Note: the PDK is modified. The flow below ran on IHP SG13G2 with a modified .lib file, in which the cells' delays, pin capacitances and power were randomly rescaled. The results are therefore not those of the original IHP SG13G2. The other PDK files (.lef, .gds, wire RC) are unchanged.

[src/rtl/opentdc_pkg.sv]
`default_nettype none
// ============================================================================
//  Module      : opentdc_pkg
//  Description : Shared constants and types for the opentdc timestamp FIFO:
//                Wishbone register addresses, STATUS bit positions and the
//                packed timestamp entry.
//  Revision    : 1.0  initial release
// ============================================================================
package opentdc_pkg;

    // Word addresses (wbs_adr_i[3:2])
    localparam logic [1:0] REG_STATUS = 2'd0;
    localparam logic [1:0] REG_POP    = 2'd1;
    localparam logic [1:0] REG_PEEK   = 2'd2;
    localparam logic [1:0] REG_THRESH = 2'd3;

    // STATUS register layout
    localparam int STAT_DROP_LSB  = 16;
    localparam int STAT_FULL_BIT  = 15;
    localparam int STAT_EMPTY_BIT = 14;
    localparam int STAT_COUNT_W   = 7;

    // POP/PEEK "no data" flag
    localparam int POP_EMPTY_BIT  = 31;

    // Default field widths of a timestamp entry
    localparam int TS_NCH = 2;
    localparam int TS_FW  = 8;
    localparam int TS_CW  = 20;

    // Entry as stored and as returned in the low bits of POP/PEEK
    typedef struct packed {
        logic [TS_NCH-1:0] chan;
        logic [TS_FW-1:0]  fine;
        logic [TS_CW-1:0]  coarse;
    } ts_entry_t;

endpackage
`default_nettype wire

[src/rtl/tdc_ts_fifo_if.sv]
`default_nettype none
// ============================================================================
//  Module      : tdc_ts_fifo_if
//  Description : TDC event strobe plus Wishbone slave bus of the timestamp
//                FIFO. master = TDC core / SoC side, slave = FIFO side.
//  Revision    : 1.0  initial release
// ============================================================================
interface tdc_ts_fifo_if #(
    parameter int CW  = 20,
    parameter int FW  = 8,
    parameter int NCH = 2
);
    logic           ts_valid_i;
    logic [NCH-1:0] ts_chan_i;
    logic [CW-1:0]  ts_coarse_i;
    logic [FW-1:0]  ts_fine_i;
    logic           wbs_stb_i;
    logic           wbs_cyc_i;
    logic           wbs_we_i;
    logic [3:0]     wbs_sel_i;
    logic [3:0]     wbs_adr_i;
    logic [31:0]    wbs_dat_i;
    logic           wbs_ack_o;
    logic [31:0]    wbs_dat_o;

    modport master (
        output ts_valid_i, ts_chan_i, ts_coarse_i, ts_fine_i,
        output wbs_stb_i, wbs_cyc_i, wbs_we_i, wbs_sel_i, wbs_adr_i, wbs_dat_i,
        input  wbs_ack_o, wbs_dat_o
    );

    modport slave (
        input  ts_valid_i, ts_chan_i, ts_coarse_i, ts_fine_i,
        input  wbs_stb_i, wbs_cyc_i, wbs_we_i, wbs_sel_i, wbs_adr_i, wbs_dat_i,
        output wbs_ack_o, wbs_dat_o
    );
endinterface
`default_nettype wire

[src/rtl/tdc_fifo_mem.sv]
`default_nettype none
// ============================================================================
//  Module      : tdc_fifo_mem
//  Description : DEPTH x W register file, one synchronous write port and one
//                asynchronous read port. Contents are not reset; the FIFO
//                never reads a location it has not written.
//  Revision    : 1.0  initial release
// ============================================================================
module tdc_fifo_mem #(
    parameter int DEPTH = 16,
    parameter int W     = 30
) (
    input  wire logic                     clk,
    input  wire logic                     i_we,
    input  wire logic [$clog2(DEPTH)-1:0] i_waddr,
    input  wire logic [W-1:0]             i_wdata,
    input  wire logic [$clog2(DEPTH)-1:0] i_raddr,
    output logic      [W-1:0]             o_rdata
);
    logic [W-1:0] r_mem [DEPTH];

    // Write port
    always_ff @(posedge clk) begin
        if (i_we) r_mem[i_waddr] <= i_wdata;
    end

    assign o_rdata = r_mem[i_raddr];
endmodule
`default_nettype wire

[src/rtl/tdc_ts_fifo.sv]
`default_nettype none
// ============================================================================
//  Module      : tdc_ts_fifo
//  Description : Timestamp FIFO between the TDC capture core and the Wishbone
//                slave. Stores {chan,fine,coarse} events, counts drops when
//                full, exposes STATUS/POP/PEEK/THRESH registers.
//                Optional feature macro: TDC_FIFO_IRQ_EN (THRESH + irq_o).
//  Revision    : 1.0  initial release
// ============================================================================
module tdc_ts_fifo
    import opentdc_pkg::*;
#(
    parameter int DEPTH = 16,
    parameter int CW    = TS_CW,
    parameter int FW    = TS_FW,
    parameter int NCH   = TS_NCH
) (
    input  wire logic    wb_clk_i,
    input  wire logic    wb_rst_n_i,
    tdc_ts_fifo_if.slave bus
`ifdef TDC_FIFO_IRQ_EN
    ,
    output logic         irq_o
`endif
);
    localparam int              c_aw      = $clog2(DEPTH);
    localparam int              c_ew      = NCH + FW + CW;
    localparam logic [c_aw:0]   c_depth   = (c_aw+1)'(DEPTH);
    localparam logic [c_aw-1:0] c_ptr_one = 1;
    localparam logic [c_aw:0]   c_cnt_one = 1;

    logic [c_aw-1:0] r_wr_ptr, r_rd_ptr;
    logic [c_aw:0]   r_count;
    logic [15:0]     r_drop;
    logic            r_ack;
    logic [31:0]     r_dat;
    logic [c_ew-1:0] w_wr_entry, w_rd_entry;
    logic [31:0]     w_rdata;
    logic [STAT_COUNT_W-1:0] w_count7;
    logic [1:0]      w_addr;
    logic w_req, w_rd, w_wr, w_empty, w_full, w_pop, w_flush, w_clr, w_push, w_drop;

`ifdef TDC_FIFO_IRQ_EN
    logic [6:0] r_thresh;
    logic       r_irq;
    wire w_unused = &{1'b0, bus.wbs_sel_i, bus.wbs_adr_i[1:0], bus.wbs_dat_i[31:7]};
`else
    wire w_unused = &{1'b0, bus.wbs_sel_i, bus.wbs_adr_i[1:0], bus.wbs_dat_i[31:2]};
`endif

    // A new transaction is only accepted while no ack is outstanding
    assign w_req   = bus.wbs_stb_i & bus.wbs_cyc_i & ~r_ack;
    assign w_rd    = w_req & ~bus.wbs_we_i;
    assign w_wr    = w_req &  bus.wbs_we_i;
    assign w_addr  = bus.wbs_adr_i[3:2];
    assign w_empty = (r_count == '0);
    assign w_full  = (r_count == c_depth);
    assign w_count7 = STAT_COUNT_W'(r_count);

    // Flush beats a coincident push; a pop frees the slot a full-FIFO push needs
    assign w_pop   = w_rd & (w_addr == REG_POP) & ~w_empty;
    assign w_flush = w_wr & (w_addr == REG_STATUS) & bus.wbs_dat_i[0];
    assign w_clr   = w_wr & (w_addr == REG_STATUS) & bus.wbs_dat_i[1];
    assign w_push  = bus.ts_valid_i & ~w_flush & (~w_full | w_pop);
    assign w_drop  = bus.ts_valid_i & ~w_flush &  w_full & ~w_pop;

    assign w_wr_entry = {bus.ts_chan_i, bus.ts_fine_i, bus.ts_coarse_i};

    tdc_fifo_mem #(
        .DEPTH (DEPTH),
        .W     (c_ew)
    ) u_mem (
        .clk     (wb_clk_i),
        .i_we    (w_push),
        .i_waddr (r_wr_ptr),
        .i_wdata (w_wr_entry),
        .i_raddr (r_rd_ptr),
        .o_rdata (w_rd_entry)
    );

    // Register read mux, evaluated in the request cycle
    always_comb begin
        w_rdata = 32'h0;
        case (w_addr)
            REG_STATUS: begin
                w_rdata[STAT_DROP_LSB +: 16]    = r_drop;
                w_rdata[STAT_FULL_BIT]          = w_full;
                w_rdata[STAT_EMPTY_BIT]         = w_empty;
                w_rdata[STAT_COUNT_W-1:0]       = w_count7;
            end
            REG_POP, REG_PEEK: begin
                if (w_empty) w_rdata[POP_EMPTY_BIT] = 1'b1;
                else         w_rdata[c_ew-1:0]      = w_rd_entry;
            end
            default: begin
`ifdef TDC_FIFO_IRQ_EN
                w_rdata[6:0] = r_thresh;
`endif
            end
        endcase
    end

    // Pointers and occupancy
    always_ff @(posedge wb_clk_i) begin
        if (!wb_rst_n_i || w_flush) begin
            r_wr_ptr <= '0;
            r_rd_ptr <= '0;
            r_count  <= '0;
        end else begin
            if (w_push) r_wr_ptr <= r_wr_ptr + c_ptr_one;
            if (w_pop)  r_rd_ptr <= r_rd_ptr + c_ptr_one;
            case ({w_push, w_pop})
                2'b10:   r_count <= r_count + c_cnt_one;
                2'b01:   r_count <= r_count - c_cnt_one;
                default: r_count <= r_count;
            endcase
        end
    end

    // Saturating drop counter; a clear wins over a coincident drop
    always_ff @(posedge wb_clk_i) begin
        if (!wb_rst_n_i || w_clr)                  r_drop <= 16'h0;
        else if (w_drop && (r_drop != 16'hFFFF))   r_drop <= r_drop + 16'd1;
    end

    // Single-cycle ack with read data; data bus is zero outside read acks
    always_ff @(posedge wb_clk_i) begin
        if (!wb_rst_n_i) begin
            r_ack <= 1'b0;
            r_dat <= 32'h0;
        end else begin
            r_ack <= w_req;
            r_dat <= w_rd ? w_rdata : 32'h0;
        end
    end

    assign bus.wbs_ack_o = r_ack;
    assign bus.wbs_dat_o = r_dat;

`ifdef TDC_FIFO_IRQ_EN
    // Threshold register and level interrupt, lagging the count by one cycle
    always_ff @(posedge wb_clk_i) begin
        if (!wb_rst_n_i) begin
            r_thresh <= 7'd1;
            r_irq    <= 1'b0;
        end else begin
            if (w_wr && (w_addr == REG_THRESH)) r_thresh <= bus.wbs_dat_i[6:0];
            r_irq <= (w_count7 >= r_thresh) && (r_thresh != 7'd0);
        end
    end

    assign irq_o = r_irq;
`endif
endmodule
`default_nettype wire
[src/flat_wrapper.sv]
// flat-port wrapper written by rule: the top's interface ports become plain ports
module tdc_ts_fifo_flat import opentdc_pkg::*;
#(
    parameter int DEPTH = 16,
    parameter int CW    = TS_CW,
    parameter int FW    = TS_FW,
    parameter int NCH   = TS_NCH
)
  (wb_clk_i, wb_rst_n_i, bus_ts_valid_i, bus_ts_chan_i, bus_ts_coarse_i, bus_ts_fine_i, bus_wbs_stb_i, bus_wbs_cyc_i, bus_wbs_we_i, bus_wbs_sel_i, bus_wbs_adr_i, bus_wbs_dat_i, bus_wbs_ack_o, bus_wbs_dat_o);
  tdc_ts_fifo_if #(.CW(CW), .FW(FW), .NCH(NCH)) bus_i ();
  input  wire logic wb_clk_i;
  input  wire logic wb_rst_n_i;
  input wire logic [$bits(bus_i.ts_valid_i)-1:0] bus_ts_valid_i;
  input wire logic [$bits(bus_i.ts_chan_i)-1:0] bus_ts_chan_i;
  input wire logic [$bits(bus_i.ts_coarse_i)-1:0] bus_ts_coarse_i;
  input wire logic [$bits(bus_i.ts_fine_i)-1:0] bus_ts_fine_i;
  input wire logic [$bits(bus_i.wbs_stb_i)-1:0] bus_wbs_stb_i;
  input wire logic [$bits(bus_i.wbs_cyc_i)-1:0] bus_wbs_cyc_i;
  input wire logic [$bits(bus_i.wbs_we_i)-1:0] bus_wbs_we_i;
  input wire logic [$bits(bus_i.wbs_sel_i)-1:0] bus_wbs_sel_i;
  input wire logic [$bits(bus_i.wbs_adr_i)-1:0] bus_wbs_adr_i;
  input wire logic [$bits(bus_i.wbs_dat_i)-1:0] bus_wbs_dat_i;
  output wire logic [$bits(bus_i.wbs_ack_o)-1:0] bus_wbs_ack_o;
  output wire logic [$bits(bus_i.wbs_dat_o)-1:0] bus_wbs_dat_o;
  assign bus_i.ts_valid_i = bus_ts_valid_i;
  assign bus_i.ts_chan_i = bus_ts_chan_i;
  assign bus_i.ts_coarse_i = bus_ts_coarse_i;
  assign bus_i.ts_fine_i = bus_ts_fine_i;
  assign bus_i.wbs_stb_i = bus_wbs_stb_i;
  assign bus_i.wbs_cyc_i = bus_wbs_cyc_i;
  assign bus_i.wbs_we_i = bus_wbs_we_i;
  assign bus_i.wbs_sel_i = bus_wbs_sel_i;
  assign bus_i.wbs_adr_i = bus_wbs_adr_i;
  assign bus_i.wbs_dat_i = bus_wbs_dat_i;
  assign bus_wbs_ack_o = bus_i.wbs_ack_o;
  assign bus_wbs_dat_o = bus_i.wbs_dat_o;
  tdc_ts_fifo #(.DEPTH(DEPTH), .CW(CW), .FW(FW), .NCH(NCH)) u_core (.wb_clk_i(wb_clk_i), .wb_rst_n_i(wb_rst_n_i), .bus(bus_i));
endmodule
[config.mk]
export PLATFORM = ihp-sg13g2
export DESIGN_NAME = tdc_ts_fifo_flat
export DESIGN_NICKNAME = d
export VERILOG_FILES = /design/src/rtl/opentdc_pkg.sv /design/src/rtl/tdc_ts_fifo_if.sv /design/src/rtl/tdc_fifo_mem.sv /design/src/rtl/tdc_ts_fifo.sv /design/src/flat_wrapper.sv
export SDC_FILE = /design/constraint.sdc
export NUM_CORES = 1
export LEC_CHECK = 0
export BUFFER_PORTS_ARGS = -buffer_cell sg13g2_buf_1
export CELL_PAD_IN_SITES_DETAIL_PLACEMENT = 1
export CELL_PAD_IN_SITES_GLOBAL_PLACEMENT = 2
export CORE_ASPECT_RATIO = 1.1
export CORE_UTILIZATION = 50
export DETAILED_ROUTE_END_ITERATION = 8
export GPL_ROUTABILITY_DRIVEN = 0
export LIB_FILES = /design/modified/sg13g2_stdcell_typ_1p20V_25C.lib
export PLACE_DENSITY = 0.86
export SYNTH_ARGS = -nofsm -noshare
export SYNTH_HDL_FRONTEND = slang
export SYNTH_SLANG_ARGS = --single-unit
[constraint.sdc]
create_clock -name wb_clk_i -period 2.8 [get_ports wb_clk_i]
set_input_delay 0.14 -clock wb_clk_i [delete_from_list [all_inputs] [get_ports wb_clk_i]]
set_output_delay 0.14 -clock wb_clk_i [all_outputs]
set_load 0.01 [all_outputs]
[ihp-sg13g2_excerpts/config.mk]
# Some lines of ihp-sg13g2/config.mk
# A value set with ?= is a default, which the design's own settings replace.
export DONT_USE_CELLS += \
sg13g2_lgcp_1 \
sg13g2_sighold \
sg13g2_slgcp_1 \
sg13g2_dfrbp_2
export MIN_ROUTING_LAYER    ?= Metal2
export MAX_ROUTING_LAYER    ?= Metal5
[ihp-sg13g2_excerpts/tech.lef]
# Some lines of ihp-sg13g2/lef/sg13g2_tech.lef
LAYER Metal2
  TYPE ROUTING ;
  DIRECTION VERTICAL ;
  PITCH 0.48 ;
  WIDTH 0.20 ;
END Metal2
LAYER Metal3
  TYPE ROUTING ;
  DIRECTION HORIZONTAL ;
  PITCH 0.42 ;
  WIDTH 0.20 ;
END Metal3
LAYER Metal4
  TYPE ROUTING ;
  DIRECTION VERTICAL ;
  PITCH 0.48 ;
  WIDTH 0.20 ;
END Metal4
LAYER Metal5
  TYPE ROUTING ;
  DIRECTION HORIZONTAL ;
  PITCH 0.42 ;
  WIDTH 0.20 ;
END Metal5
# Some lines of ihp-sg13g2/lef/sg13g2_stdcell.lef
SITE CoreSite
  CLASS CORE ;
  SIZE 0.48 BY 3.78 ;
END CoreSite
[ihp-sg13g2_excerpts/setRC.tcl]
# Some lines of ihp-sg13g2/setRC.tcl
# Resistance in kohm and capacitance in pF, per um of wire. Final timing uses extracted values instead.
set_layer_rc -layer Metal2 -resistance 2.53519E-03 -capacitance 1.69121E-04
set_layer_rc -layer Metal3 -resistance 1.54329E-03 -capacitance 1.82832E-04
set_layer_rc -layer Metal4 -resistance 6.31424E-04 -capacitance 1.66454E-04
set_layer_rc -layer Metal5 -resistance 6.84051E-04 -capacitance 8.57431E-05
set_wire_rc -signal -resistance 2.07259E-03 -capacitance 1.73072E-04
set_wire_rc -clock -resistance 2.48603E-03 -capacitance 1.44812E-04
[ihp-sg13g2_excerpts/modified/cells.lib]
/* modified .lib (not the original values) */
/* Excerpt of the modified library that the flow read. Cells: for some kinds of gate, the type with
   the most instances after synthesis of the first run. Some cells of the worst setup path after
   layout of the first run are included. Delay tables are given for some arcs of that path, cut to
   the rows and columns near its slews and loads. Where several tables fit an arc's edges, the
   slowest sets its delay; tables that set no delay on this path are left out. The other tables are
   samples, cut to their first index points. Other cells, attributes and tables are omitted. */
/* /design/modified/sg13g2_stdcell_typ_1p20V_25C.lib (modified) */
library (sg13g2_stdcell_typ_1p20V_25C) {
  delay_model : table_lookup;
  capacitive_load_unit (1,pf);
  leakage_power_unit : "1pW";
  time_unit : "1ns";
  voltage_unit : "1V";
  nom_voltage : 1.2;
  power_lut_template (POWER_7x7ds1) {
    variable_1 : input_transition_time;
    variable_2 : total_output_net_capacitance;
  }
  lu_table_template (TIMING_DELAY_7x7ds1) {
    variable_1 : input_net_transition;
    variable_2 : total_output_net_capacitance;
  }
  power_lut_template (passive_POWER_7x1ds1) {
    variable_1 : input_transition_time;
  }
  cell (sg13g2_a21oi_1) {
    area : 9.072;
    cell_leakage_power : 99.595;
    pin (Y) {
      direction : "output";
      function : "!((A1*A2)+B1)";
    }
    pin (A1) {
      direction : "input";
      capacitance : 0.00355643;
      rise_capacitance : 0.00352339;
      fall_capacitance : 0.00358947;
    }
    pin (A2) {
      direction : "input";
      capacitance : 0.0035984;
      rise_capacitance : 0.00365307;
      fall_capacitance : 0.00354373;
    }
    pin (B1) {
      direction : "input";
      capacitance : 0.00339638;
      rise_capacitance : 0.00347958;
      fall_capacitance : 0.00331319;
    }
  }
  cell (sg13g2_a221oi_1) {
    area : 14.5152;
    pin (Y) {
      direction : "output";
      function : "!((A1*A2)+(B1*B2)+C1)";
      timing () {
        related_pin : "A2";
        timing_sense : negative_unate;
        timing_type : combinational;
        when : "(A1 * B1 * !B2 * !C1)";
        cell_rise (TIMING_DELAY_7x7ds1) {
          index_1 ("0.0186, 0.0966, 0.174");
          index_2 ("0.039, 0.0648");
          values ( \
            "0.359852, 0.538894", \
            "0.38492, 0.564389", \
            "0.403594, 0.583076" \
          );
        }
      }
    }
    pin (A1) {
      direction : "input";
      capacitance : 0.00350053;
      rise_capacitance : 0.00347067;
      fall_capacitance : 0.00353038;
    }
    pin (A2) {
      direction : "input";
      capacitance : 0.00354291;
      rise_capacitance : 0.0035999;
      fall_capacitance : 0.00348594;
    }
    pin (B1) {
      direction : "input";
      capacitance : 0.00345095;
      rise_capacitance : 0.00344113;
      fall_capacitance : 0.00346076;
    }
    pin (B2) {
      direction : "input";
      capacitance : 0.0035643;
      rise_capacitance : 0.00364059;
      fall_capacitance : 0.00348801;
    }
    pin (C1) {
      direction : "input";
      capacitance : 0.00336996;
      rise_capacitance : 0.00346138;
      fall_capacitance : 0.00327855;
    }
  }
  cell (sg13g2_and2_1) {
    area : 9.072;
    cell_leakage_power : 134.858;
    pin (X) {
      direction : "output";
      function : "(A*B)";
      timing () {
        related_pin : "B";
        timing_sense : positive_unate;
        timing_type : combinational;
        cell_fall (TIMING_DELAY_7x7ds1) {
          index_1 ("0.0186, 0.0966");
          index_2 ("0.0234, 0.039, 0.0648");
          values ( \
            "0.104989, 0.136186, 0.187528", \
            "0.137965, 0.16929, 0.220585" \
          );
        }
      }
    }
    pin (A) {
      direction : "input";
      capacitance : 0.00294937;
      rise_capacitance : 0.00295147;
      fall_capacitance : 0.00294726;
    }
    pin (B) {
      direction : "input";
      capacitance : 0.0029419;
      rise_capacitance : 0.00300382;
      fall_capacitance : 0.00287998;
    }
  }
  cell (sg13g2_buf_1) {
    area : 7.2576;
    cell_leakage_power : 143.412;
    pin (X) {
      direction : "output";
      function : "A";
      timing () {
        related_pin : "A";
        timing_sense : positive_unate;
        timing_type : combinational;
        cell_fall (TIMING_DELAY_7x7ds1) {
          index_1 ("0.3294, 0.6408, 1.263");
          index_2 ("0.039, 0.0648, 0.108");
          values ( \
            "0.218074, 0.272849, 0.364032", \
            "0.258657, 0.313301, 0.404166", \
            "0.312718, 0.367721, 0.458473" \
          );
        }
      }
    }
    pin (A) {
      direction : "input";
      capacitance : 0.0027387;
      rise_capacitance : 0.0027742;
      fall_capacitance : 0.0027032;
    }
  }
  cell (sg13g2_dfrbpq_1) {
    area : 48.9888;
    cell_leakage_power : 413.518;
    pin (Q) {
      direction : "output";
      function : "IQ";
      timing () {
        related_pin : "CLK";
        timing_sense : non_unate;
        timing_type : rising_edge;
        cell_rise (TIMING_DELAY_7x7ds1) {
          index_1 ("0.0186, 0.0966");
          index_2 ("0.039, 0.0648");
          values ( \
            "0.177464, 0.225617", \
            "0.2031, 0.251013" \
          );
        }
      }
    }
    pin (CLK) {
      direction : "input";
      capacitance : 0.00238192;
      rise_capacitance : 0.00255364;
      fall_capacitance : 0.00218159;
      internal_power () {
        rise_power (passive_POWER_7x1ds1) {
          index_1 ("0.0186, 0.0966");
          values ( \
            "0.0127038, 0.0122596" \
          );
        }
      }
    }
    pin (D) {
      direction : "input";
      capacitance : 0.00122087;
      rise_capacitance : 0.0012122;
      fall_capacitance : 0.00122956;
    }
    pin (RESET_B) {
      direction : "input";
      capacitance : 0.00437453;
      rise_capacitance : 0.00438307;
      fall_capacitance : 0.00436741;
    }
    ff (IQ,IQN) {
      clear : "RESET_B'";
      clocked_on : "CLK";
      next_state : "D";
    }
  }
  cell (sg13g2_inv_1) {
    area : 5.4432;
    cell_leakage_power : 48.5125;
    pin (Y) {
      direction : "output";
      function : "!(A)";
      timing () {
        related_pin : "A";
        timing_sense : negative_unate;
        timing_type : combinational;
        cell_rise (TIMING_DELAY_7x7ds1) {
          index_1 ("0.0186, 0.0966, 0.174");
          index_2 ("0.001, 0.0234, 0.039");
          values ( \
            "0.0259115, 0.10697, 0.161453", \
            "0.0501901, 0.160498, 0.217151", \
            "0.0623187, 0.202898, 0.266159" \
          );
        }
      }
    }
    pin (A) {
      direction : "input";
      capacitance : 0.0025807;
      rise_capacitance : 0.00262728;
      fall_capacitance : 0.00253414;
    }
  }
  cell (sg13g2_mux2_1) {
    area : 18.144;
    cell_leakage_power : 216.778;
    pin (X) {
      direction : "output";
      function : "(!S*A0)+(S*A1)";
      timing () {
        related_pin : "S";
        timing_sense : negative_unate;
        timing_type : combinational;
        when : "(A0 * !A1)";
        cell_rise (TIMING_DELAY_7x7ds1) {
          index_1 ("0.0966, 0.174, 0.3294");
          index_2 ("0.001, 0.0234");
          values ( \
            "0.130999, 0.192024", \
            "0.149224, 0.210226", \
            "0.175092, 0.23615" \
          );
        }
      }
      internal_power () {
        related_pin : "S";
        rise_power (POWER_7x7ds1) {
          index_1 ("0.0186, 0.0966, 0.174");
          index_2 ("0.001, 0.0234");
          values ( \
            "0.0115275, 0.0120109", \
            "0.0114115, 0.0118703", \
            "0.0113719, 0.0117408" \
          );
        }
      }
    }
    pin (A0) {
      direction : "input";
      capacitance : 0.00350349;
      rise_capacitance : 0.00355699;
      fall_capacitance : 0.00344998;
    }
    pin (A1) {
      direction : "input";
      capacitance : 0.00363461;
      rise_capacitance : 0.00368789;
      fall_capacitance : 0.00358132;
    }
    pin (S) {
      direction : "input";
      capacitance : 0.00636339;
      rise_capacitance : 0.0064217;
      fall_capacitance : 0.00630508;
    }
  }
  cell (sg13g2_nand2b_1) {
    area : 9.072;
    cell_leakage_power : 120.901;
    pin (Y) {
      direction : "output";
      function : "!(!A_N*B)";
    }
    pin (A_N) {
      direction : "input";
      capacitance : 0.00230945;
      rise_capacitance : 0.00234026;
      fall_capacitance : 0.00227863;
    }
    pin (B) {
      direction : "input";
      capacitance : 0.00311613;
      rise_capacitance : 0.00323802;
      fall_capacitance : 0.00299425;
    }
  }
  cell (sg13g2_nand4_1) {
    area : 10.8864;
    pin (Y) {
      direction : "output";
      function : "!(A*B*C*D)";
      timing () {
        related_pin : "C";
        timing_sense : negative_unate;
        timing_type : combinational;
        cell_fall (TIMING_DELAY_7x7ds1) {
          index_1 ("0.0966, 0.174");
          index_2 ("0.0648, 0.108");
          values ( \
            "0.557722, 0.866113", \
            "0.582142, 0.890633" \
          );
        }
      }
    }
    pin (A) {
      direction : "input";
      capacitance : 0.00295716;
      rise_capacitance : 0.00298954;
      fall_capacitance : 0.00292477;
    }
    pin (B) {
      direction : "input";
      capacitance : 0.00310065;
      rise_capacitance : 0.00320019;
      fall_capacitance : 0.0030011;
    }
    pin (C) {
      direction : "input";
      capacitance : 0.00311994;
      rise_capacitance : 0.00323257;
      fall_capacitance : 0.00300731;
    }
    pin (D) {
      direction : "input";
      capacitance : 0.00308932;
      rise_capacitance : 0.00321491;
      fall_capacitance : 0.00296374;
    }
  }
  cell (sg13g2_nor2b_1) {
    area : 9.072;
    cell_leakage_power : 95.0883;
    pin (Y) {
      direction : "output";
      function : "!(A+!B_N)";
    }
    pin (A) {
      direction : "input";
      capacitance : 0.00254343;
      rise_capacitance : 0.00260772;
      fall_capacitance : 0.00247913;
    }
    pin (B_N) {
      direction : "input";
      capacitance : 0.00197136;
      rise_capacitance : 0.00199763;
      fall_capacitance : 0.00194509;
    }
  }
  cell (sg13g2_nor4_1) {
    area : 10.8864;
    pin (Y) {
      direction : "output";
      function : "!(A+B+C+D)";
      timing () {
        related_pin : "A";
        timing_sense : negative_unate;
        timing_type : combinational;
        cell_fall (TIMING_DELAY_7x7ds1) {
          index_1 ("0.0966, 0.174");
          index_2 ("0.001, 0.0234, 0.039");
          values ( \
            "0.0434982, 0.0898015, 0.115137", \
            "0.0580307, 0.115383, 0.144393" \
          );
        }
      }
    }
    pin (A) {
      direction : "input";
      capacitance : 0.00259847;
      rise_capacitance : 0.00256859;
      fall_capacitance : 0.00262835;
    }
    pin (B) {
      direction : "input";
      capacitance : 0.00261261;
      rise_capacitance : 0.00260467;
      fall_capacitance : 0.00262054;
    }
    pin (C) {
      direction : "input";
      capacitance : 0.00258593;
      rise_capacitance : 0.00259797;
      fall_capacitance : 0.00257388;
    }
    pin (D) {
      direction : "input";
      capacitance : 0.00246435;
      rise_capacitance : 0.00254428;
      fall_capacitance : 0.00238444;
    }
  }
  cell (sg13g2_o21ai_1) {
    area : 9.072;
    cell_leakage_power : 103.845;
    pin (Y) {
      direction : "output";
      function : "!((A1+A2)*B1)";
      timing () {
        related_pin : "A1";
        timing_sense : negative_unate;
        timing_type : combinational;
        cell_rise (TIMING_DELAY_7x7ds1) {
          index_1 ("0.0186, 0.0966");
          index_2 ("0.001, 0.0234, 0.039");
          values ( \
            "0.0447838, 0.14983, 0.221759", \
            "0.0638834, 0.171541, 0.24366" \
          );
        }
      }
      internal_power () {
        related_pin : "B1";
        rise_power (POWER_7x7ds1) {
          index_1 ("0.0186, 0.0966, 0.174");
          index_2 ("0.001, 0.0234, 0.039");
          values ( \
            "0.0019678, 0.00256453, 0.00255567", \
            "0.00178959, 0.00229028, 0.00233556", \
            "0.00196188, 0.0021222, 0.00228064" \
          );
        }
      }
    }
    pin (A1) {
      direction : "input";
      capacitance : 0.00350641;
      rise_capacitance : 0.00360275;
      fall_capacitance : 0.00341008;
    }
    pin (A2) {
      direction : "input";
      capacitance : 0.00347422;
      rise_capacitance : 0.00366864;
      fall_capacitance : 0.00327981;
    }
    pin (B1) {
      direction : "input";
      capacitance : 0.00333802;
      rise_capacitance : 0.0034316;
      fall_capacitance : 0.00324443;
    }
  }
  cell (sg13g2_or3_1) {
    area : 12.7008;
    cell_leakage_power : 87.7846;
    pin (X) {
      direction : "output";
      function : "(A+B+C)";
      timing () {
        related_pin : "A";
        timing_sense : positive_unate;
        timing_type : combinational;
        cell_rise (TIMING_DELAY_7x7ds1) {
          index_1 ("0.0186, 0.0966, 0.174");
          index_2 ("0.001, 0.0234");
          values ( \
            "0.0432528, 0.088572", \
            "0.0706461, 0.11623", \
            "0.0892701, 0.135585" \
          );
        }
      }
    }
    pin (A) {
      direction : "input";
      capacitance : 0.00262017;
      rise_capacitance : 0.00263086;
      fall_capacitance : 0.0026095;
    }
    pin (B) {
      direction : "input";
      capacitance : 0.00255291;
      rise_capacitance : 0.00259002;
      fall_capacitance : 0.00251579;
    }
    pin (C) {
      direction : "input";
      capacitance : 0.00242711;
      rise_capacitance : 0.00252438;
      fall_capacitance : 0.00232985;
    }
  }
  cell (sg13g2_tiehi) {
    area : 7.2576;
    cell_leakage_power : 41.2269;
    pin (L_HI) {
      direction : "output";
      function : "1";
    }
  }
  cell (sg13g2_xnor2_1) {
    area : 14.5152;
    cell_leakage_power : 186.976;
    pin (Y) {
      direction : "output";
      function : "!(A^B)";
      timing () {
        related_pin : "A";
        timing_sense : non_unate;
        timing_type : combinational;
        cell_rise (TIMING_DELAY_7x7ds1) {
          index_1 ("0.0186, 0.0966");
          index_2 ("0.001, 0.0234");
          values ( \
            "0.0446048, 0.15286", \
            "0.067189, 0.179238" \
          );
        }
      }
    }
    pin (A) {
      direction : "input";
      capacitance : 0.00708346;
      rise_capacitance : 0.00712527;
      fall_capacitance : 0.00704164;
    }
    pin (B) {
      direction : "input";
      capacitance : 0.00641127;
      rise_capacitance : 0.00643811;
      fall_capacitance : 0.00638443;
    }
  }
}
# results with the modified .lib
# Use of the excerpt's cells after synthesis of the first run
[synth_cell_usage] lib_cell="dfrbpq_1" count=546 total_area_um2=26747.9
[synth_cell_usage] lib_cell="mux2_1" count=496 total_area_um2=8999.4
[synth_cell_usage] lib_cell="buf_1" count=142 total_area_um2=1030.6
[synth_cell_usage] lib_cell="o21ai_1" count=124 total_area_um2=1124.9
[synth_cell_usage] lib_cell="nand2b_1" count=103 total_area_um2=934.4
[synth_cell_usage] lib_cell="a21oi_1" count=46 total_area_um2=417.3
[synth_cell_usage] lib_cell="nor2b_1" count=44 total_area_um2=399.2
[synth_cell_usage] lib_cell="a221oi_1" count=41 total_area_um2=595.1
[synth_cell_usage] lib_cell="nand4_1" count=18 total_area_um2=196.0
[synth_cell_usage] lib_cell="inv_1" count=17 total_area_um2=92.5
[synth_cell_usage] lib_cell="or3_1" count=11 total_area_um2=139.7
[synth_cell_usage] lib_cell="and2_1" count=8 total_area_um2=72.6
[synth_cell_usage] lib_cell="nor4_1" count=6 total_area_um2=65.3
[synth_cell_usage] lib_cell="xnor2_1" count=3 total_area_um2=43.5
[synth_cell_usage] lib_cell="tiehi" count=1 total_area_um2=7.3
[synth_cell_usage] lib_cell="types not in the excerpt (19)" count=341 total_area_um2=6209.1
[synth_cell_usage] lib_cell="total" count=1947 total_area_um2=47074.9

# Worst setup path after layout of the first run, arc by arc
# Loads are pin plus wire capacitance. Wire resistance can move a delay away from a plain table lookup.
[layout_launch] path_kind="register to register" launch_clock_arrival_ns=0.3295
[layout_path_arcs] lib_cell="dfrbpq_1" pins="CLK -> Q" edge_in_out="rise -> rise" wire_delay_in_ns=0.0000 input_slew_ns=0.0230 output_load_pF=0.0411 cell_delay_ns=0.1823
[layout_path_arcs] lib_cell="nor4_1" pins="A -> Y" edge_in_out="rise -> fall" wire_delay_in_ns=0.0010 input_slew_ns=0.1151 output_load_pF=0.0278 cell_delay_ns=0.1031
[layout_path_arcs] lib_cell="and2_1" pins="B -> X" edge_in_out="fall -> fall" wire_delay_in_ns=0.0002 input_slew_ns=0.0783 output_load_pF=0.0304 cell_delay_ns=0.1441
[layout_path_arcs] lib_cell="a221oi_1" pins="A2 -> Y" edge_in_out="fall -> rise" wire_delay_in_ns=0.0005 input_slew_ns=0.0896 output_load_pF=0.0452 cell_delay_ns=0.4246
[layout_path_arcs] lib_cell="buf_1" pins="A -> X" edge_in_out="rise -> rise" wire_delay_in_ns=0.0025 input_slew_ns=0.4813 output_load_pF=0.0320 cell_delay_ns=0.2363
[layout_path_arcs] lib_cell="nand4_1" pins="C -> Y" edge_in_out="rise -> fall" wire_delay_in_ns=0.0003 input_slew_ns=0.1315 output_load_pF=0.0672 cell_delay_ns=0.5854
[layout_path_arcs] lib_cell="buf_1" pins="A -> X" edge_in_out="fall -> fall" wire_delay_in_ns=0.0017 input_slew_ns=0.6766 output_load_pF=0.0823 cell_delay_ns=0.3519
[layout_path_arcs] lib_cell="mux2_1" pins="S -> X" edge_in_out="fall -> rise" wire_delay_in_ns=0.0016 input_slew_ns=0.2467 output_load_pF=0.0054 cell_delay_ns=0.1733
[layout_capture] t_arrival_ns=2.5383 t_required_ns=3.0506 path_slack_ns=0.5122

# results with the modified .lib
==> results of run 1 <==
==> stage by stage <==
| stage | instance area (µm²) | setup slack [ps] | power (mW) | util, % |
|---|---|---|---|---|
| finish | 55200 | 512 | 24.7 | 59.6 |
| floorplan | 51000 | 1490 | 14.9 | - |
| global placement | 50400 | 464 | 15.1 | 54.4 |
| global route | 55200 | 285 | 25.2 | 59.6 |
| detailed placement | 50400 | 368 | 15.2 | 54.4 |
| CTS | 55200 | 421 | 24.7 | 59.6 |
==> state kept, by name, summed over array words and instances, names as in the netlist, named ones only <==
signal,flops
u_core.bus.wbs_ack_o,1
u_core.bus.wbs_dat_o,32
u_core.r_count,5
u_core.r_drop,16
u_core.r_rd_ptr,4
u_core.r_wr_ptr,4
u_core.u_mem.r_mem,480
==> area by class of cell <==
type / instances / share of cell area [%]
clock buffer: 98 / 8.02
inverter: 18 / 0.181
multi-input combinational: 1144 / 31.1
sequential: 546 / 48.5
tie: 546 / 7.18
timing repair buffer: 344 / 5.05
==> power by group through the flow <==
| stage | clock, mW | sequential [mW] | combinational (mW) |
|---|---|---|---|
| finish | 9.46 | 13.7 | 1.50 |
| global route | 9.80 | 13.7 | 1.62 |
| CTS | 9.51 | 13.7 | 1.49 |
| detailed placement | 0 | 13.8 | 1.45 |
| global placement | 0 | 13.7 | 1.40 |
| floorplan | 0 | 13.7 | 1.25 |
==> logic make-up (layout without fill, tap and decap cells) <==
family                 Yosys count  after routing
multiplexers                   561            561
XOR/XNOR                         5              5
AND/OR/NAND/NOR                319            319
AO/OA/AOI/OAI                  259            259
buffers and inverters          256            460
other                            1            546
flip-flops                     546            546
==> layout by cell type (no fill, tap or decap), types with 3 or more instances in the layout <==
master and count:
a21o_1 7, a21oi_1 46, a221oi_1 41, a22oi_1 41
and2_1 8, and3_1 3, and4_1 7, buf_1 297
buf_16 97, buf_2 17, buf_4 7, dfrbpq_1 546
dlygate4sd3_1 23, inv_1 17, mux2_1 496, mux4_1 65
nand2_1 45, nand2b_1 103, nand3_1 30, nand3b_1 6
nand4_1 18, nor2_1 23, nor2b_1 44, nor3_1 9
nor4_1 6, o21ai_1 124, or2_1 3, or3_1 11
tiehi 546, xnor2_1 3
==> critical path, delay by kind of cell, from the launching register on <==
kind	cells	cell delay (ps)
AND/OR/NAND/NOR	3	830
multiplexers	1	170
buffers and inverters	2	590
flip-flops	1	180
AO/OA/AOI/OAI	1	420
==> metal layers <==
layer / global-route usage (%) / wire length (µm) / vias to the layer above
Metal5: 0 / 0 / -
Metal4: 0.167 / 1650 / 0
Metal3: 15.7 / 38500 / 250
Metal2: 26.6 / 52100 / 7820
Metal1: - / - / 8423
==> repair_timing <==
item	in CTS	in global routing
setup buffers	0	0
hold endpoints to repair	41	0
gates resized for setup	0	0
hold buffers	23	0
==> worst paths after layout <==
| check | start | end | slack, ps | cells after the start |
|---|---|---|---|---|
| worst min register to register | u_core.r_rd_ptr[3] | register | 210 | 2 |
| worst max register to register | u_core.r_count[0] | u_core.u_mem.r_mem[5][3] | 510 | 7 |
| worst min-delay path | bus_ts_coarse_i[6] | u_core.u_mem.r_mem[2][6] | 40 | 2 |
| worst max-delay path | u_core.r_count[0] | u_core.u_mem.r_mem[5][3] | 510 | 7 |
==> summary.txt, run 1 <==
Critical path
  • Crit path cell chain: nor4_1, and2_1, a221oi_1, buf_1, nand4_1, buf_1, mux2_1
  • Max incr delay on CP: 590 ps
  • Startpoint Class: register
  • WP data required: 3050 ps
  • Endpoint type of the worst setup path: register
  • Crit path DAT: 2540 ps
  • Crit path max-delay cell type: nand4_1
  • CP most frequent cell: buf_1
  • Crit path max fanout: 8
  • WS Path Type: reg2reg

Route
  • Residual DRC: 0
  • Routed Wire Length: 92.3 mm
  • Vias per cell: 6.12
  • DRT iter0 DRCs: 691
  • Via count: 16500
  • WL per Instance: 34.2 µm
  • Pre-antenna DRT Iters: 5
  • ANT nets after route: 0

Synthesis
  • Yosys reg bits: 546
  • Seq/Total Area, Yosys: 56.8%
  • Main combinational cell family by area after synthesis: multiplexers
  • Post-synthesis simple-gate area fraction: 6.25%
  • Synth warnings: 1
  • Mapped Cells: 1947
  • Mux contribution to synthesized area: 24.4%
  • Synth Cell Area: 47100 µm²
  • Synth unique cells: 34
  • Count leader, synth: dfrbpq_1
  • Mean Syn Cell Area: 24.2 µm²
  • Yosys top cell by area: dfrbpq_1
  • XOR/XNOR Fraction of Synth Area: 0.154%
  • Post-synth top cells: dfrbpq_1, mux2_1, buf_1
  • Synth area leaders: dfrbpq_1, mux2_1, mux4_1
  • Post-synthesis compound-gate area fraction: 5.67%
  • Share of the synthesized area in the top cell type: 56.8%
  • Top FF cell, synth: dfrbpq_1

Power and ir drop
  • Switch Pwr: 3.36 mW
  • Int Pwr: 21.3 mW
  • Power share of the clock group: 38.4%
  • Logic pwr share: 6.1%
  • Pleak: 1930 nW
  • Switching part of the total: 13.6%
  • VDD IR max: 10.2 mV
  • Register share of total power: 55.5%
  • PD cells: 447 nW/µm²

Clock tree
  • CTS tree: done
  • Clock Sinks: 546
  • H-Tree Depth: 4
  • Clock latency on the worst-skew pair: 340 ps
  • Clock transition at path regs: 20 ps
  • CTS Buf Count: 86
  • Clk root buf: buf_16
  • CTS max path bufs: 3

Timing
  • Max Freq: 0.437 GHz
  • Clk_skew: 15.4 ps
  • Worst-margin pin slew: 788 ps
  • Period Utilization, post-route: 81.7%
  • Min Hold Slack: 42.9 ps
  • Hold Vio Cnt, Final: 0
  • Max Slew Vio Count: 0
  • Max-fanout violation count: 1
  • RSZ-0062 raised after global routing: no
  • Max-slew headroom: 68.6%
  • Setup TNS: 0 ps
  • Setup Viol. Count Final: 0
  • Min Tclk post-route: 2290 ps

Die
  • N_taps: 0
  • I/O pins: 109
  • Initial Util: 50.8%
  • Area of the core: 92700 µm²
  • Die width: 328 µm
  • Die area: 117000 µm²
  • Row count: 84
  • Die Y-Extent: 357 µm

Status
  • Failing checks: max-fanout violations
  • Status: finished with violations

GRT
  • First-pass GRT wire length: 139 mm
  • Vias in the first global route: 17900
  • Initial antenna violation count: 0
  • Total track usage: 10.3%
  • GRT overflow: 0
  • Largest net degree at the start of global routing: 17

Hold path
  • Hold Path Class: in2reg

Layout
  • Fillers: 5292
  • Antenna cell count: 0
  • Non-Filler Instances: 2696
  • Area of the multi-input gates: 17200 µm²
  • Layout Nets: 2762
  • Layout area overhead: 17.2%
  • Share of cells above drive strength 1: 4.60%
  • Sequential cell area: 26700 µm²

Run
  • Max-cap viol count: 0

Place
  • Port Buffers: 72
  • DP HPWL: 66.8 mm
  • Placed cells: 2575
(Power assumes the default switching activity.)
==> run 2: changes to the inputs <==
Settings changed: CORE_UTILIZATION 50 to 42, PLACE_DENSITY 0.86 to 0.77.
Clock period 2.8 ns to 2.1 ns, I/O delays scaled along.
# results with the modified .lib
==> run 2 against run 1 <==
  * The run still ends with max-fanout violations unresolved
  * Clock skew up 1.2 ps
  * Sequential power up 33%
  * Global-route usage down 1.6 points
  * Critical path type is now in2reg
  * Critical endpoint is now u_core.u_mem.r_mem[15][26]
==> summary.txt, run 2 (same netlist as run 1, synthesis figures left out) <==
Place
  • Port Buffers: 72 (unchanged)
  • DP HPWL: 67.2 mm (was 66.8 mm)
  • Placed cells: 2587 (was 2575)

Timing
  • Clk_skew: 16.6 ps (was 15.4 ps)
  • Period Utilization, post-route: 83.1%
  • Hold Vio Cnt, Final: 0 (unchanged)
  • Min Tclk post-route: 1740 ps
  • Max-slew headroom: 78.8% (was 68.6%)
  • Setup Viol. Count Final: 0 (unchanged)
  • RSZ-0062 raised after global routing: no (unchanged)
  • Max-fanout violation count: 1 (unchanged)
  • Max Freq: 0.573 GHz
  • Setup TNS: 0 ps (unchanged)
  • Worst-margin pin slew: 531 ps (was 788 ps)
  • Max Slew Vio Count: 0 (unchanged)

Critical path
  • Crit path DAT: 2000 ps (was 2540 ps)
  • Startpoint Class: input pin (was register)
  • WS Path Type: in2reg (was reg2reg)
  • Critical R2R Launch: u_core.bus.wbs_ack_o (was u_core.r_count[0])
  • WP data required: 2360 ps (was 3050 ps)
  • Critical Path Source: bus_wbs_stb_i (was u_core.r_count[0])
  • FF-to-FF setup slack: 390 ps (was 510 ps)
  • R2r endpoint: u_core.u_mem.r_mem[15][26] (was u_core.u_mem.r_mem[5][3])
  • Endpoint type of the worst setup path: register (unchanged)
  • Crit path to: u_core.u_mem.r_mem[15][26] (was u_core.u_mem.r_mem[5][3])
  • R2R cell count: 9 (was 7)
  • Crit path max fanout: 8 (unchanged)

Route
  • Residual DRC: 0 (unchanged)
  • Metal3 Wirelength: 38.8 mm (was 38.5 mm)
  • Vias per cell: 5.96 (was 6.12)
  • Via count: 16200 (was 16500)
  • Metal2 WL: 51.1 mm (was 52.1 mm)
  • Pre-antenna DRT Iters: 5 (unchanged)
  • ANT nets after route: 0 (unchanged)
  • WL per Instance: 33.7 µm (was 34.2 µm)
  • WL Metal4: 1.50 mm (was 1.65 mm)
  • DRT iter0 DRCs: 636 (was 691)
  • Routed Wire Length: 91.4 mm (was 92.3 mm)

Layout
  • Post-layout util: 50.0% (was 59.6%)
  • Layout area overhead: 17.7% (was 17.2%)
  • Most flops, register: u_core.u_mem.r_mem (unchanged)
  • Commonest non-fill, non-tap cells in the layout: dfrbpq_1, tiehi, mux2_1 (unchanged)
  • Largest register FFs: 480 (unchanged)
  • Share of cells above drive strength 1: 5.94% (was 4.60%)
  • Fillers: 6769 (was 5292)
  • Non-Filler Instances: 2712 (was 2696)
  • Layout Nets: 2778 (was 2762)
  • Antenna cell count: 0 (unchanged)

Clock tree
  • CTS tree: done (unchanged)
  • H-Tree Depth: 4 (unchanged)
  • Clock Sinks: 546 (unchanged)
  • CTS Buf Count: 86 (unchanged)
  • CTS max path bufs: 3 (unchanged)
  • Setup Buffers After CTS: 0 (unchanged)
  • Clk root buf: buf_16 (unchanged)
  • Clock transition at path regs: 20 ps (about the same)
  • Clock latency on the worst-skew pair: 350 ps (was 340 ps)

Die
  • N_taps: 0 (unchanged)
  • Die width: 354 µm (was 328 µm)
  • Initial Util: 42.5% (was 50.8%)
  • Die area: 137000 µm² (was 117000 µm²)
  • I/O pins: 109 (unchanged)
  • Die Y-Extent: 386 µm (was 357 µm)
  • Row count: 92 (was 84)
  • Area of the core: 111000 µm² (was 92700 µm²)

Status
  • Failing checks: max-fanout violations (unchanged)
  • Status: finished with violations (unchanged)

Power and ir drop
  • VDD IR max: 10.7 mV (was 10.2 mV)
  • PD cells: 593 nW/µm² (was 447 nW/µm²)
  • Pleak: 2720 nW (was 1930 nW)

Hold path
  • Hold Path Class: in2reg (unchanged)

GRT
  • GRT overflow: 0 (unchanged)
  • Vias in the first global route: 17800 (was 17900)
  • Initial antenna violation count: 0 (unchanged)
  • Largest net degree at the start of global routing: 17 (unchanged)
  • First-pass GRT wire length: 138 mm (was 139 mm)
  • Total track usage: 8.75% (was 10.3%)

Run
  • Max-cap viol count: 0 (unchanged)
==> run 2: how the worst min path moves through the flow <==
| stage | from | end | cells after the start |
|---|---|---|---|
| floorplan | wb_rst_n_i | u_core.bus.wbs_dat_o[31] | 2 |
| CTS | bus_wbs_we_i | u_core.r_rd_ptr[0] | 4 |
| detailed placement | u_core.r_rd_ptr[3] | register | 2 |
| finish | bus_wbs_we_i | u_core.r_rd_ptr[0] | 4 |
| global route | bus_wbs_we_i | u_core.r_rd_ptr[0] | 4 |
| global placement | u_core.r_rd_ptr[3] | u_core.r_rd_ptr[3] | 2 |
==> run 2: timing repair <==
action	4_1_cts	5_1_grt
endpoints found under the hold margin	62	0
hold buffers	27	0
gates resized for setup	0	0
==> run 2: power breakdown <==
group | internal (mW) | total, mW | switching (mW)
Clock | 9.29 | 12.6 | 3.35
Sequential | 17.8 | 18.2 | 0.397
Combinational | 1.28 | 1.99 | 0.708
Total | 28.4 | 32.9 | 4.46
==> run 2: layout make-up <==
class	count	area [µm²]	area share, %
clock buffer	98	4420	7.98
inverter	18	99.8	0.180
multi-input combinational	1144	17200	31.0
sequential	546	26700	48.3
tie	546	3960	7.15
timing repair buffer	360	3020	5.44
==> run 2: layer usage <==
layer	GRT usage, %	up-vias	part of all wire [%]
Metal1	-	8449	-
Metal2	22.2	7553	56
Metal3	13.5	148	42
Metal4	0.265	0	1.6
Metal5	0	-	0
==> run 2: worst max-delay path, cell delays in order <==
cell,delay (ps)
dlygate4sd3_1,330
buf_1,60
nand3b_1,150
or3_1,130
a221oi_1,150
buf_2,150
buf_1,180
nand4_1,160
buf_1,180
buf_1,230
mux2_1,160
==> run 2: through the flow <==
stage / setup slack [ps] / total power [mW] / hold WS [ps] / cell area (µm²)
after CTS: 326 / 33.0 / 9.50 / 55400
after global routing: 159 / 33.6 / 17.5 / 55400
after global placement: 305 / 20.2 / 214 / 50500
final: 356 / 32.9 / 87.3 / 55400
after floorplan: 794 / 19.9 / 179 / 51000
after detailed placement: 278 / 20.3 / 215 / 50500
==> run 3: changes to the inputs <==
Clock period 2.1 ns to 1.5 ns, I/O delays scaled along.
# results with the modified .lib
==> run 3 against run 2 <==
  * The run ends with max-fanout violations, negative setup slack unresolved
  * Highest routed layer unchanged
  * Die area unchanged
  * Worst setup slack got worse by 420 ps
  * Sequential cell count unchanged
  * Hold slack got worse by 30 ps
  * Via count increased by 2.8%
  * Design area increased by 4.8%
  * Sequential share of layout area decreased by 2.2 points
  * Clock skew decreased by 7.9 ps
  * Routed wire length increased by 2.5%
  * Clock power increased by 40%
  * Power increased by 41%
  * Cell count increased by 2.7%
==> summary.txt, run 3 (same netlist as run 1, synthesis figures left out) <==
Route
  • DRT iter0 DRCs: 719 (was 636)
  • Pre-antenna DRT Iters: 4 (was 5)
  • Via count: 16600 (was 16200)
  • Metal2 WL: 53.2 mm (was 51.1 mm)
  • Residual DRC: 0 (unchanged)
  • Routed Wire Length: 93.7 mm (was 91.4 mm)
  • Metal3 Wirelength: 39.2 mm (was 38.8 mm)
  • DR top layer: Metal4 (unchanged)
  • WL per Instance: 33.6 µm (was 33.7 µm)
  • WL Metal4: 1.32 mm (was 1.50 mm)
  • ANT nets after route: 0 (unchanged)
  • Vias per cell: 5.96 (about the same)

Clock tree
  • H-Tree Depth: 4 (unchanged)
  • CTS tree: done (unchanged)
  • CTS max path bufs: 3 (unchanged)
  • CTS Buf Count: 86 (unchanged)
  • Clock latency on the worst-skew pair: 340 ps (was 350 ps)
  • Clock Sinks: 546 (unchanged)
  • Clk root buf: buf_16 (unchanged)
  • Clock transition at path regs: 20 ps (about the same)

Power and ir drop
  • VDD IR max: 52.9 mV (was 10.7 mV)
  • Register share of total power: 55.2% (was 55.5%)
  • Int Pwr: 40.0 mW (was 28.4 mW)
  • Logic pwr share: 6.5% (was 6.1%)
  • Switch Pwr: 6.31 mW (was 4.46 mW)
  • Power share of the clock group: 38.3% (was 38.5%)
  • Pleak: 2690 nW (was 2720 nW)
  • PD cells: 797 nW/µm² (was 593 nW/µm²)
  • Power, Total: 46.3 mW (was 32.9 mW)
  • Switching part of the total: 13.6% (about the same)

Die
  • N_taps: 0 (unchanged)
  • Initial Util: 42.5% (unchanged)
  • Row count: 92 (unchanged)
  • Area of the core: 111000 µm² (unchanged)
  • Die Y-Extent: 386 µm (unchanged)
  • Die area: 137000 µm² (unchanged)
  • Die width: 354 µm (unchanged)
  • I/O pins: 109 (unchanged)

Timing
  • Worst-margin pin slew: 492 ps (was 531 ps)
  • Min Tclk post-route: 1560 ps
  • Hold Vio Cnt, Final: 0 (unchanged)
  • Max Slew Vio Count: 0 (unchanged)
  • Worst setup margin: -62.1 ps (was 356 ps)
  • Max-fanout violation count: 1 (unchanged)
  • Clk_skew: 8.72 ps (was 16.6 ps)
  • Max-slew headroom: 80.4% (was 78.8%)
  • RSZ-0062 raised after global routing: yes (was no)
  • Period Utilization, post-route: 104%
  • Setup TNS: -3960 ps (was 0 ps)
  • Max Freq: 0.640 GHz
  • Setup Viol. Count Final: 205 (was 0)

Layout
  • Fillers: 6587 (was 6769)
  • Commonest non-fill, non-tap cells in the layout: tiehi, dfrbpq_1, mux2_1 (was dfrbpq_1, tiehi, mux2_1)
  • Area of the multi-input gates: 17200 µm² (about the same)
  • Largest register FFs: 480 (unchanged)
  • Commonest non-fill, non-tap cell in the layout: tiehi
  • Most flops, register: u_core.u_mem.r_mem (unchanged)
  • Antenna cell count: 0 (unchanged)
  • Share of cells above drive strength 1: 10.1% (was 5.94%)
  • Sequential cell area: 26700 µm² (about the same)
  • Layout Nets: 2852 (was 2778)
  • Layout area overhead: 23.4% (was 17.7%)
  • Non-Filler Instances: 2786 (was 2712)
  • Post-layout util: 52.4% (was 50.0%)

Place
  • Port Buffers: 72 (unchanged)
  • DP HPWL: 69.0 mm (was 67.2 mm)
  • Placed cells: 2629 (was 2587)

Hold path
  • Hold Path Class: in2reg (unchanged)

Critical path
  • WP data required: 1750 ps (was 2360 ps)
  • Endpoint type of the worst setup path: register (unchanged)
  • Crit path max fanout: 6 (was 8)
  • Crit path DAT: 1820 ps (was 2000 ps)
  • WS Path Type: reg2reg (was in2reg)
  • Startpoint Class: register (was input pin)

GRT
  • GRT overflow: 0 (unchanged)
  • Largest net degree at the start of global routing: 17 (unchanged)
  • Vias in the first global route: 18100 (was 17800)
  • Initial antenna violation count: 0 (unchanged)
  • First-pass GRT wire length: 140 mm (was 138 mm)
  • Total track usage: 8.93% (was 8.75%)

Run
  • Max-cap viol count: 0 (unchanged)

Status
  • Failing checks: max-fanout violations, negative setup slack (was max-fanout violations)
  • Status: finished with violations (unchanged)
## run 3: changes by cell type in the layout (fill, tap and decap cells not counted)
cell	previous run	this run
buf_1	272	229
buf_16	97	122
buf_2	54	58
buf_4	6	37
buf_8	2	59
dfrbpq_1	546	545
dfrbpq_2	0	1
nor4_1	6	5
nor4_2	0	1
## run 3: layer usage
layer   global-route usage [%]  vias to the layer above
Metal1                       -                     8630
Metal2                    23.0                     7792
Metal3                    13.6                      174
Metal4                   0.125                        0
Metal5                       0                        -
## run 3: path summary, 6_finish.rpt
| path | from | endpoint | slack [ps] | cells after the start |
|---|---|---|---|---|
| worst max-delay path | u_core.bus.wbs_ack_o | u_core.u_mem.r_mem[0][6] | -60 | 9 |
| worst min-delay path | bus_wbs_we_i | register | 60 | 4 |
| worst max register to register | u_core.bus.wbs_ack_o | u_core.u_mem.r_mem[0][6] | -60 | 9 |
| worst min register to register | u_core.r_drop[7] | u_core.bus.wbs_dat_o[23] | 220 | 2 |
## run 3: power groups by stage
| stage | logic (mW) | clock network, mW | registers (mW) |
|---|---|---|---|
| final | 3.01 | 17.7 | 25.5 |
| after global routing | 3.25 | 18.4 | 25.7 |
| after CTS | 2.96 | 17.9 | 25.6 |
| after detailed placement | 2.85 | 0 | 25.7 |
| after global placement | 2.79 | 0 | 25.7 |
| after floorplan | 2.33 | 0 | 25.5 |
## run 3: worst max-delay path, stage by stage (launching register included)
cell	delay [ps]
dfrbpq_2	120
nand3b_1	140
or3_1	130
a221oi_1	240
buf_4	190
buf_2	110
nand3_1	160
buf_8	150
buf_2	100
mux2_1	130
## run 3: per-stage QoR
step,area (µm²),hold WS (ps),worst slack (ps)
final,58100,57.2,-62.1
after CTS,57400,11.9,-44.4
after detailed placement,52000,217,-205
after global placement,52000,213,-164
after floorplan,51000,149,194
after global routing,58100,16.4,-196
## run 3: cell type report
type	instances	area share (%)
inverters	18	0.172
tie cells	546	6.82
clock buffers	98	7.62
multi-input cells	1144	29.6
flip-flops and latches	546	46.1
repair buffers	434	9.76
## run 3: timing repair
action,in CTS,in global routing
setup buffers,13,19
setup endpoints to repair,414,507
pin swaps,5,1
hold buffers,27,0
gates resized for setup,42,51
hold endpoints to repair,72,0
